$ cat src/rtl/regfile_dump_reader_if.sv
// Beat stream carrying register values (and the optional checksum) from the
// dump reader to a debug/trace sink. The reader drives it through the master
// modport and the sink receives it through the slave modport.
interface regfile_dump_reader_if #(
    parameter int ADDR_W = 5,
    parameter int DATA_W = 32
);
    logic              valid;
    logic              ready;
    logic [DATA_W-1:0] data;
    logic [ADDR_W-1:0] index;
    logic              last;
    logic              is_csum;

    modport master (
        output valid,
        output data,
        output index,
        output last,
        output is_csum,
        input  ready
    );

    modport slave (
        input  valid,
        input  data,
        input  index,
        input  last,
        input  is_csum,
        output ready
    );
endinterface

$ cat src/rtl/regfile_dump_reader.sv
// Register file dump reader. On a start pulse it walks a spare read port of
// the integer register file through x0..x(NUM_REGS-1) and streams each value
// out as one valid/ready beat (LOAD captures, SEND holds until accepted).
// Optional feature: define REGFILE_DUMP_CHECKSUM_EN to append a final beat
// carrying the mod-2^DATA_W sum of all streamed values.
module regfile_dump_reader #(
    parameter int NUM_REGS = 32,
    parameter int ADDR_W   = 5,
    parameter int DATA_W   = 32
) (
    input  logic                   clk,
    input  logic                   reset_n,
    input  logic                   start,
    output logic [ADDR_W-1:0]      rf_addr,
    input  logic [DATA_W-1:0]      rf_data,
    regfile_dump_reader_if.master  out,
    output logic                   busy,
    output logic                   done
);

    localparam logic [ADDR_W-1:0] LAST_IDX = ADDR_W'(NUM_REGS - 1);

`ifdef REGFILE_DUMP_CHECKSUM_EN
    typedef enum logic [1:0] {IDLE, LOAD, SEND, CSUM} state_t;
`else
    typedef enum logic [1:0] {IDLE, LOAD, SEND} state_t;
`endif

    state_t            state_reg, state_next;
    logic [ADDR_W-1:0] index_reg, index_next;
    logic [ADDR_W-1:0] beat_index_reg, beat_index_next;
    logic [DATA_W-1:0] data_reg, data_next;
    logic              last_reg, last_next;
    logic              done_reg, done_next;
`ifdef REGFILE_DUMP_CHECKSUM_EN
    logic [DATA_W-1:0] csum_reg, csum_next;
    logic              is_csum_reg, is_csum_next;
`endif

    // Next-state and datapath: the beat registers only change in LOAD or on
    // the final SEND handshake, so the beat stays frozen while stalled.
    always_comb begin
        state_next      = state_reg;
        index_next      = index_reg;
        beat_index_next = beat_index_reg;
        data_next       = data_reg;
        last_next       = last_reg;
        done_next       = 1'b0;
`ifdef REGFILE_DUMP_CHECKSUM_EN
        csum_next       = csum_reg;
        is_csum_next    = is_csum_reg;
`endif
        case (state_reg)
            IDLE: begin
                if (start) begin
                    index_next = '0;
`ifdef REGFILE_DUMP_CHECKSUM_EN
                    csum_next  = '0;
`endif
                    state_next = LOAD;
                end
            end
            LOAD: begin
                data_next       = rf_data;
                beat_index_next = index_reg;
`ifdef REGFILE_DUMP_CHECKSUM_EN
                // The checksum beat is the final one, never a register beat.
                last_next       = 1'b0;
                is_csum_next    = 1'b0;
                csum_next       = csum_reg + rf_data;
`else
                last_next       = (index_reg == LAST_IDX);
`endif
                state_next      = SEND;
            end
            SEND: begin
                if (out.ready) begin
                    if (index_reg == LAST_IDX) begin
`ifdef REGFILE_DUMP_CHECKSUM_EN
                        data_next       = csum_reg;
                        beat_index_next = '0;
                        last_next       = 1'b1;
                        is_csum_next    = 1'b1;
                        state_next      = CSUM;
`else
                        done_next       = 1'b1;
                        state_next      = IDLE;
`endif
                    end else begin
                        index_next = index_reg + ADDR_W'(1);
                        state_next = LOAD;
                    end
                end
            end
`ifdef REGFILE_DUMP_CHECKSUM_EN
            CSUM: begin
                if (out.ready) begin
                    done_next  = 1'b1;
                    state_next = IDLE;
                end
            end
`endif
            default: begin
                state_next = IDLE;
            end
        endcase
    end

    // State and datapath registers; reset aborts any dump in flight.
    always_ff @(posedge clk or negedge reset_n) begin
        if (!reset_n) begin
            state_reg      <= IDLE;
            index_reg      <= '0;
            beat_index_reg <= '0;
            data_reg       <= '0;
            last_reg       <= 1'b0;
            done_reg       <= 1'b0;
`ifdef REGFILE_DUMP_CHECKSUM_EN
            csum_reg       <= '0;
            is_csum_reg    <= 1'b0;
`endif
        end else begin
            state_reg      <= state_next;
            index_reg      <= index_next;
            beat_index_reg <= beat_index_next;
            data_reg       <= data_next;
            last_reg       <= last_next;
            done_reg       <= done_next;
`ifdef REGFILE_DUMP_CHECKSUM_EN
            csum_reg       <= csum_next;
            is_csum_reg    <= is_csum_next;
`endif
        end
    end

    // The read address simply follows the walk index; it is only consumed
    // in LOAD but holding it elsewhere keeps the port quiet.
    assign rf_addr   = index_reg;
    assign busy      = (state_reg != IDLE);
    assign done      = done_reg;
    assign out.data  = data_reg;
    assign out.index = beat_index_reg;
    assign out.last  = last_reg;
`ifdef REGFILE_DUMP_CHECKSUM_EN
    assign out.valid   = (state_reg == SEND) || (state_reg == CSUM);
    assign out.is_csum = is_csum_reg;
`else
    assign out.valid   = (state_reg == SEND);
    assign out.is_csum = 1'b0;
`endif

endmodule

$ cat src/flat_wrapper.sv
// flat-port wrapper written by rule: the top's interface ports become plain ports
module regfile_dump_reader_flat 
#(
    parameter int NUM_REGS = 32,
    parameter int ADDR_W   = 5,
    parameter int DATA_W   = 32
)
  (clk, reset_n, start, rf_addr, rf_data, busy, done, out_valid, out_data, out_index, out_last, out_is_csum, out_ready);
  regfile_dump_reader_if #(.ADDR_W(ADDR_W), .DATA_W(DATA_W)) out_i ();
  input  logic clk;
  input  logic reset_n;
  input  logic start;
  output logic [ADDR_W-1:0] rf_addr;
  input  logic [DATA_W-1:0] rf_data;
  output logic busy;
  output logic done;
  output wire logic [$bits(out_i.valid)-1:0] out_valid;
  output wire logic [$bits(out_i.data)-1:0] out_data;
  output wire logic [$bits(out_i.index)-1:0] out_index;
  output wire logic [$bits(out_i.last)-1:0] out_last;
  output wire logic [$bits(out_i.is_csum)-1:0] out_is_csum;
  input wire logic [$bits(out_i.ready)-1:0] out_ready;
  assign out_valid = out_i.valid;
  assign out_data = out_i.data;
  assign out_index = out_i.index;
  assign out_last = out_i.last;
  assign out_is_csum = out_i.is_csum;
  assign out_i.ready = out_ready;
  regfile_dump_reader #(.NUM_REGS(NUM_REGS), .ADDR_W(ADDR_W), .DATA_W(DATA_W)) u_core (.clk(clk), .reset_n(reset_n), .start(start), .rf_addr(rf_addr), .rf_data(rf_data), .out(out_i), .busy(busy), .done(done));
endmodule
$ cat config.mk
export PLATFORM = ihp-sg13g2
export DESIGN_NAME = regfile_dump_reader_flat
export DESIGN_NICKNAME = d
export VERILOG_FILES = /design/src/rtl/regfile_dump_reader_if.sv /design/src/rtl/regfile_dump_reader.sv /design/src/flat_wrapper.sv
export SDC_FILE = /design/constraint.sdc
export NUM_CORES = 1
export LEC_CHECK = 0
export ABC_AREA = 1
export BUFFER_PORTS_ARGS = -buffer_cell sg13g2_buf_2
export CORE_MARGIN = 20
export CORE_UTILIZATION = 40
export DETAILED_ROUTE_END_ITERATION = 8
export HOLD_SLACK_MARGIN = 0.02
export PLACE_DENSITY = 0.81
export SLEW_MARGIN = 20
export SYNTH_ARGS = -nofsm -noshare
export SYNTH_HDL_FRONTEND = slang
export SYNTH_SLANG_ARGS = --single-unit
$ cat constraint.sdc
create_clock -name clk -period 0.9 [get_ports clk]
set_input_delay 0.045 -clock clk [delete_from_list [all_inputs] [get_ports clk]]
set_output_delay 0.045 -clock clk [all_outputs]
set_load 0.03 [all_outputs]
==> key figures, run 1 <==
Layout
  • Area growth syn-to-layout: 54.28%
  • N_diodes: 0
  • Largest register FFs: 32
  • Final net count: ~330
  • Share of layout cells above drive strength 1: 0.3663
  • Non-Filler Instances: a little over 300

Floorplanning
  • Core area: between 7000 and 8000 µm²
  • Die Span Y: approximately 130 µm
  • Die Width: 131.5 µm
  • Initial core utilization: 0.4220
  • Die area: about 17000 µm²
  • I/O pin total: 83
  • Cell Rows: 23
  • Tap cells: 0

Critical path
  • Startpoint Class: register
  • FF-to-FF End: u_core.rf_addr[4]
  • Setup crit end kind: register
  • Crit-path max cell delay: 210 ps
  • CP Depth: 7
  • R2r setup slk: -40 ps
  • Top Family by Delay on Critical Path: compound AO/OA/AOI/OAI gates
  • Reg2Reg Depth: 7
  • Arr. time, crit path: between 1000 and 1500 ps
  • CP Class: reg -> reg
  • RR Startpoint: u_core.state_reg[1]
  • Highest-delay cell along the critical path: dfrbpq_2
  • Bufs and invs on worst path: 3
  • Worst setup path start: u_core.state_reg[1]
  • Crit-path max FO: 4
  • Worst path required time: 1010 ps
  • Worst path cell trace: inv_4, nor2_2, inv_2, o21ai_1, buf_2, a21oi_1, nor2b_1

Detailed routing
  • TritonRoute pass-1 iters: 4
  • Vias: 1562
  • Final routed DRC violation total: 0
  • Final wirelength: between 8000 and 9000 µm
  • Metal4 WL: just over 50 µm
  • Wire length on Metal3: between 3000 and 4000 µm
  • Wire per inst: ~27 µm
  • Drt via density: around 5.2
  • Post-DRT Antenna Nets: 0
  • Metal2 WL: 4415 µm
  • Detailed router's first-iteration violation count: 58

Synth
  • Register area share after synthesis: 0.6735
  • Syn_nets: 175
  • FF+latch count, synth: 46
  • Synth warnings: 1
  • Cells after Synth: 139
  • Mean Syn Cell Area: about 24 µm²
  • Distinct cell type count after synthesis: 19
  • Synth Cell Area: about 3300 µm²

Timing
  • Fin. max-slew vios: 0
  • Max-fanout violation count: 0
  • Fin crit period: between 900 and 1000 ps
  • Worst hold slack: around 52 ps
  • Worst-margin pin slew: roughly 230 ps
  • Slew HR: 0.9090
  • Tcrit/Tclk final: 1.040
  • Final hold vios: 0
  • Clock Skews: roughly 7 ps
  • Setup violators final: 3
  • Worst setup margin: -35.85 ps
  • RSZ-0062 raised after global routing: true
  • Max Fclk: roughly 1100 MHz

Power and ir drop
  • Leak: around 220 nW
  • PD cells: 1638 nW/µm²
  • Worst vdd ir: about 0.022 V

Global routing
  • GR Util All Layers: 0.06648
  • Largest net degree at the start of global routing: 9
  • First-pass GRT wire length: 12030 µm
  • GRT Residual Overflow: 0
  • Initial antenna violation count: 0
  • Number of global-route vias before repair: 1686

Placed design
  • Dpl cells: 245
  • Worst slack, placed: -23.40 ps
  • IO Port Bufs: 81
  • DP HPWL: about 5700 µm
  • Routability cong.: between 0.5 and 0.6

Run status
  • Status: finished, violations left
  • Violated checks: negative setup slack

CTS
  • CTS tree: built
  • H-tree Lvls: 3
  • CTS clk-pin slew, worst paths: about 50 ps
  • CTS Sinks: 46
  • Bufs on Longest Clock Path: 2
  • Clock root cell: buf_4
  • Worst-Skew Late Latency: approximately 230 ps
  • Cts bufs inserted: 9

Worst hold path
  • Worst Hold Class: in -> async

Job
  • Max_cap viols: 0
area by class of cell:
cell class / count / area (µm²)
clock buffer: 14 / 166.9
sequential: 46 / 2259
clock inverter: 2 / 10.89
fill: 352 / 2767
timing repair buffer: 154 / 1680
tie: 1 / 7.258
inverter: 10 / 61.69
multi-input combinational: 76 / 976.1
Yosys cell counts:
master / count / area share
dfrbpq_1: 46 / 0.67
mux2_1: 34 / 0.18
nand2_1: 13 / 0.028
nor2_1: 9 / 0.020
inv_1: 8 / 0.013
nand3_1: 8 / 0.022
a21oi_1: 4 / 0.011
buf_2: 4 / 0.011
buf_1: 2 / 0.0043
o21ai_1: 2 / 0.0054
a21o_1: 1 / 0.0038
inv_2: 1 / 0.0022
inv_4: 1 / 0.0033
nand2_2: 1 / 0.0033
nor2_2: 1 / 0.0033
nor2b_1: 1 / 0.0027
nor3_1: 1 / 0.0027
nor3_2: 1 / 0.0049
tielo: 1 / 0.0022
what timing repair did:
item	CTS	global route
hold buffers	33	0
setup buffers	4	5
endpoints found under the hold margin	34	0
pin swaps	2	7
setup endpoints to repair	16	35
resized for setup	3	4
metal layers:
metal / global-route usage / vias to the layer above / part of all wire
Metal1: - / 830 / -
Metal2: 0.1627 / 718 / 0.53
Metal3: 0.1096 / 14 / 0.46
Metal4: 0 / 0 / 0.0062
Metal5: 0 / - / 0
report_power, final:
| group | internal [mW] | total (mW) | switching, mW |
|---|---|---|---|
| Clock | 0.436 | 0.892 | 0.455 |
| Combinational | 1.57 | 3.28 | 1.71 |
| Sequential | 3.99 | 4.28 | 0.287 |
| Total | 6.00 | 8.45 | 2.45 |
worst max-delay path by stage:
stage / to / slack [ps]
after floorplan: u_core.rf_addr[2] / -70
after global placement: u_core.out.index[2] / -2
after detailed placement: u_core.out.index[0] / -20
after CTS: u_core.out.data[25] / -20
after global routing: u_core.rf_addr[3] / -100
final: u_core.rf_addr[4] / -40
stage by stage:
step                      TNS, ps  total power, mW  area [µm²]    util
after detailed placement   -50.59            7.362        4351  0.5487
final                      -66.02            8.455        5162  0.6510
after floorplan            -309.6            6.142        3351       -
after CTS                  -117.7            8.401        5106  0.6439
after global routing       -473.0            8.816        5162  0.6510
after global placement     -2.348            7.303        4351  0.5487
cell families after synthesis:
group                  Yosys count  share of synthesized area
and+or+nand+nor                 35                    0.08623
DFF                             46                     0.6735
muxes                           34                     0.1844
other                            1                   0.002169
AOI/OAI and AO/OA                7                    0.02007
buffers and inverters           16                    0.03362
cells in the final DEF, fill, tap and decap left out, types with 2 or more instances in the layout:
master         synthesis  final
a21oi_1                4      4
buf_1                  2     33
buf_2                  4     84
buf_4                  0     13
buf_8                  0      5
dfrbpq_1              46     43
dfrbpq_2               0      3
dlygate4sd3_1          0     33
inv_1                  8     10
mux2_1                34     34
nand2_1               13     13
nand3_1                8      8
nor2_1                 9      8
nor2_2                 1      2
o21ai_1                2      2
Note: power is estimated with default switching activity, not from simulation.
==> run 2, diff against run 1 <==
TNS_END_PERCENT = 10   (was default)
clock period = 0.84 ns   (was 0.9 ns; I/O delays follow)
==> run 2 against run 1 <==
Against the previous run:
- the flow still finishes with violations (negative setup slack)
- worst setup slack got worse by 40 ps
- register-to-register slack got worse by 40 ps
- power rose by 9.6%
- wire length fell by 1.5%
- flip-flop and latch count did not move
- first-iteration DRC count fell by 33%
- fmax rose by 2.2%
- via count fell by 3.5%
- clock skew rose by 4.2 ps
- utilization rose by 1.3 points
- combinational power rose by 14%
==> key figures, run 2 (synthesized netlist as in run 1, its figures left out) <==
Run status
  • Status: finished, violations left
  • Violated checks: negative setup slack

Critical path
  • Startpoint Class: register
  • RR Startpoint: u_core.state_reg[1]
  • R2r setup slk: -80 ps
  • FF-to-FF End: u_core.rf_addr[2]
  • Crit-path max FO: 5
  • Arr. time, crit path: 1030 ps
  • Reg2Reg Depth: 7
  • CP Class: reg -> reg
  • Setup crit end kind: register
  • Worst path required time: about 950 ps

Layout
  • Area growth syn-to-layout: 57.27%
  • N_diodes: 0
  • Commonest cells after routing, fill and taps aside: 84 x buf_2, 42 x dfrbpq_1, 34 x mux2_1, 34 x dlygate4sd3_1, 29 x buf_1
  • Largest register FFs: 32
  • Fillers: between 300 and 400
  • Final core area utilization: 0.6636
  • Final net count: about 330
  • Non-Filler Instances: ~300
  • FF+latch area: approximately 2300 µm²
  • Fin area: around 5300 µm²
  • Commonest non-fill, non-tap cell in the layout: buf_2
  • Share of layout cells above drive strength 1: 0.3960
  • Area taken by multi-input logic gates: between 900 and 1000 µm²

Floorplanning
  • Cell Rows: 23
  • Die area: 17280 µm²
  • Tap cells: 0
  • Core area: about 7900 µm²
  • I/O pin total: 83
  • Die Width: about 130 µm
  • Initial core utilization: 0.4220
  • Die Span Y: 131.5 µm

Timing
  • Setup violators final: 39
  • RSZ-0062 raised after global routing: true
  • Worst setup margin: -75.48 ps
  • Fin. max-slew vios: 0
  • Tcrit/Tclk final: 1.090
  • Setup_tns: -842.5 ps
  • Final hold vios: 0
  • Clock Skews: approximately 11 ps
  • Worst-margin pin slew: roughly 230 ps
  • Max-fanout violation count: 0
  • Fin crit period: 915.5 ps
  • Max Fclk: around 1100 MHz
  • Slew HR: 0.9091

Detailed routing
  • Drt via density: 4.974
  • Final routed DRC violation total: 0
  • Detailed router's first-iteration violation count: 39
  • Vias: 1507
  • TritonRoute pass-1 iters: 4
  • Wire per inst: 26.89 µm
  • Final wirelength: ~8100 µm
  • Post-DRT Antenna Nets: 0

CTS
  • CTS Sinks: between 40 and 50
  • H-tree Lvls: 3
  • Cts bufs inserted: 9
  • Worst-Skew Late Latency: roughly 240 ps
  • Clock root cell: buf_4
  • CTS tree: built
  • Bufs on Longest Clock Path: 2
  • CTS clk-pin slew, worst paths: 50 ps

Power and ir drop
  • PD cells: about 1800 nW/µm²
  • Leak: around 220 nW
  • Worst vdd ir: approximately 0.014 V

Placed design
  • DP HPWL: 5681 µm
  • Dpl cells: between 200 and 250
  • IO Port Bufs: between 80 and 90
  • Area of placed instances: 4349 µm²
  • Routability cong.: roughly 0.56
  • Worst slack, placed: -124.8 ps

Job
  • Max_cap viols: 0

Worst hold path
  • Worst Hold Class: in -> async

Global routing
  • Largest net degree at the start of global routing: 9
  • Number of global-route vias before repair: 1638
  • GR Util All Layers: 0.06531
  • First-pass GRT wire length: between 10000 and 15000 µm
  • GRT Residual Overflow: 0
  • Initial antenna violation count: 0
-- run 2: report_power, final --
group	total [mW]	switching (mW)	internal (mW)
registers	4.58	0.299	4.28
clock network	0.955	0.487	0.468
logic	3.73	1.87	1.86
-- run 2: repair_timing --
action | 4_1_cts | 5_1_grt
gates resized for setup | 9 | 13
hold buffers | 34 | 0
pin swaps | 6 | 6
setup buffers | 4 | 3
endpoints found under the hold margin | 34 | 0
setup endpoints to repair | 45 | 45
-- run 2: per-stage QoR --
stage          total power, mW  hold slack (ps)
6_report                 9.270            36.33
5_1_grt                  9.653            25.25
2_1_floorplan            6.581            139.0
3_3_place_gp             7.892            231.5
4_1_cts                  9.130            34.28
3_5_place_dp             7.943            231.5
-- run 2: critical path, cell delays in order (launching register included) --
cell and delay, ps:
dfrbpq_2 210, inv_4 30, nor2_2 60, inv_2 40, o21ai_1 180, nand2_2 130
nand2_1 80, nand2_1 60
-- run 2: how the worst max path moves through the flow --
stage | cells past startpoint | slack (ps) | startpoint | end
3_3_place_gp | 6 | -40 | u_core.state_reg[0] | u_core.out.index[3]
4_1_cts | 7 | -60 | u_core.state_reg[1] | u_core.rf_addr[1]
5_1_grt | 7 | -120 | u_core.state_reg[1] | u_core.rf_addr[1]
2_1_floorplan | 7 | -130 | u_core.state_reg[1] | u_core.rf_addr[2]
3_5_place_dp | 6 | -120 | u_core.state_reg[0] | u_core.out.index[3]
6_report | 7 | -80 | u_core.state_reg[1] | u_core.rf_addr[2]
-- run 2: layout make-up --
cell class                 instances  share of cell area
clock buffer                      14             0.03172
clock inverter                     2            0.002069
inverter                          10             0.01207
multi-input combinational         76              0.1886
sequential                        46              0.4297
tie                                1            0.001379
timing repair buffer             154              0.3345
-- run 2: per-layer routing --
metal   GRT usage  wire length (µm)  vias up
Metal1          -                 -      825
Metal2     0.1660              4453      674
Metal3     0.1031              3651        8
Metal4          0                43        0
Metal5          0                 0        -
==> run 3, diff against run 2 <==
PLACE_DENSITY = default   (was 0.81)
PLACE_DENSITY_LB_ADDON = 0.05   (was default)
==> run 3 against run 2 <==
Against the previous run:
- the run still ends with negative setup slack unresolved
- sequential share of layout area rose by 0.23 points
- global-route usage down 0.39 points
- utilization shrank 0.41 points
- final cell count fell by 1.3%
- design area decreased by 0.62%
- via count shrank 1.2%
- first-iteration DRC count rose by 59%
- sequential power about the same
- register-to-register slack about the same
- combinational power decreased by 4%
- fmax rose by 0.16%
- worst setup slack better by 1.4 ps
- critical path type unchanged
- highest routed layer unchanged
==> key figures, run 3 (synthesized netlist as in run 1, its figures left out) <==
Detailed routing
  • Wire per inst: approximately 25 µm
  • Final wirelength: roughly 7600 µm
  • Vias: approximately 1500
  • Final routed DRC violation total: 0
  • Detailed router's first-iteration violation count: just over 60
  • Drt via density: roughly 5
  • Post-DRT Antenna Nets: 0
  • TritonRoute pass-1 iters: 4

Global routing
  • GR Util All Layers: 0.06146
  • Largest net degree at the start of global routing: 9
  • Number of global-route vias before repair: 1664
  • Initial antenna violation count: 0
  • GRT Residual Overflow: 0
  • First-pass GRT wire length: 11470 µm

Timing
  • Clock Skews: between 5 and 6 ps
  • Worst hold slack: approximately 66 ps
  • Max-fanout violation count: 0
  • Tcrit/Tclk final: 1.088
  • Setup violators final: 7
  • Max Fclk: between 1000 and 1500 MHz
  • RSZ-0062 raised after global routing: true
  • Worst-margin pin slew: 237.3 ps
  • Worst setup margin: -74.04 ps
  • Fin. max-slew vios: 0
  • Fin crit period: slightly above 900 ps
  • Slew HR: 0.9054
  • Final hold vios: 0

Power and ir drop
  • PD cells: about 1700 nW/µm²
  • Leak: 217.2 nW
  • Worst vdd ir: between 0.01 and 0.015 V

Layout
  • Final core area utilization: 0.6595
  • Final net count: 330
  • N_diodes: 0
  • Largest register FFs: 32
  • Commonest cells after routing, fill and taps aside: 84 x buf_2, 43 x dfrbpq_1, 34 x mux2_1, 34 x dlygate4sd3_1, 25 x buf_1
  • Fin area: between 5000 and 6000 µm²
  • Share of layout cells above drive strength 1: 0.3980
  • Commonest non-fill, non-tap cell in the layout: buf_2
  • Area growth syn-to-layout: 56.29%

Placed design
  • Area of placed instances: roughly 4400 µm²
  • IO Port Bufs: around 80
  • DP HPWL: around 5700 µm
  • Routability cong.: around 0.56

Floorplanning
  • I/O pin total: 83
  • Die Span Y: 131.5 µm
  • Initial core utilization: 0.4220
  • Core area: about 7900 µm²
  • Tap cells: 0
  • Cell Rows: 23
  • Die area: roughly 17000 µm²
  • Die Width: approximately 130 µm

CTS
  • Cts bufs inserted: 9
  • Clock root cell: buf_4
  • CTS Sinks: between 40 and 50
  • Bufs on Longest Clock Path: 2
  • Worst-Skew Late Latency: around 230 ps
  • CTS tree: built
  • H-tree Lvls: 3
  • CTS clk-pin slew, worst paths: roughly 50 ps

Worst hold path
  • Worst Hold Class: in -> async

Run status
  • Violated checks: negative setup slack
  • Status: finished, violations left

Critical path
  • Crit-path max FO: 5
  • Arr. time, crit path: a little over 1000 ps
  • Startpoint Class: register
  • CP Class: reg -> reg
  • Setup crit end kind: register
  • Worst path required time: ~940 ps

Job
  • Max_cap viols: 0
run 3: cell count changes in the layout (fill, tap and decap cells not counted), moves of 2 or more:
cell,before,now
buf_1,29,25
buf_4,13,11
buf_8,7,10
nand2_1,11,9
nand2_2,3,5
run 3: layer usage:
| layer | GRT usage | routed length, µm | share of wire | vias up |
|---|---|---|---|---|
| Metal5 | 0 | 0 | 0 | - |
| Metal4 | 0 | 26 | 0.0034 | 0 |
| Metal3 | 0.09452 | 3212 | 0.42 | 8 |
| Metal2 | 0.1595 | 4326 | 0.57 | 663 |
| Metal1 | - | - | - | 818 |
run 3: critical path, stage by stage (launching register included):
cell      delay [ps]
dfrbpq_2         200
inv_4             30
nor2_2            90
inv_2             50
o21ai_1           90
buf_2            120
buf_1             90
a21oi_2           50
nor2b_1           70
run 3: final timing paths:
path,start,to,slack (ps),depth (start not counted)
min in group clk,out_ready,u_core.state_reg[1],70,3
min reg2reg,u_core.out.index[0],u_core.out.index[0],310,2
max,u_core.state_reg[1],u_core.rf_addr[4],-70,8
max in group asynchronous,reset_n,u_core.out.index[1],460,2
max reg2reg,u_core.state_reg[1],u_core.rf_addr[4],-70,8
min,reset_n,u_core.out.data[9],70,1
run 3: power by group:
part	switching, mW	internal [mW]	total [mW]
Clock	0.480	0.467	0.947
Combinational	1.81	1.78	3.59
Sequential	0.298	4.28	4.58
run 3: cell type report:
| class | instances | area, µm² |
|---|---|---|
| clock buffers | 14 | 166.9 |
| clock inverters | 2 | 10.89 |
| fillers | 369 | 2700 |
| inverters | 10 | 61.69 |
| multi-input cells | 76 | 996.1 |
| flip-flops and latches | 46 | 2259 |
| tie cells | 1 | 7.258 |
| repair buffers | 150 | 1727 |
run 3: per-stage QoR:
step	power [mW]	instances	worst slack (ps)	setup TNS, ps
3_5_place_dp	7.955	239	-36.31	-682.3
3_3_place_gp	7.888	239	-18.87	-293.6
6_report	9.110	299	-74.04	-259.5
2_1_floorplan	6.581	139	-127.8	-1751
5_1_grt	9.534	299	-113.7	-1400
4_1_cts	9.162	294	-26.78	-88.00
run 3: timing repair:
item                                    4_1_cts  5_1_grt
gates resized for setup                       5        6
endpoints found under the hold margin        34        0
endpoints found under the setup margin       33       40
pin swaps                                     4        2
gates cloned                                  0        0
setup buffers                                 5        5
hold buffers                                 34        0
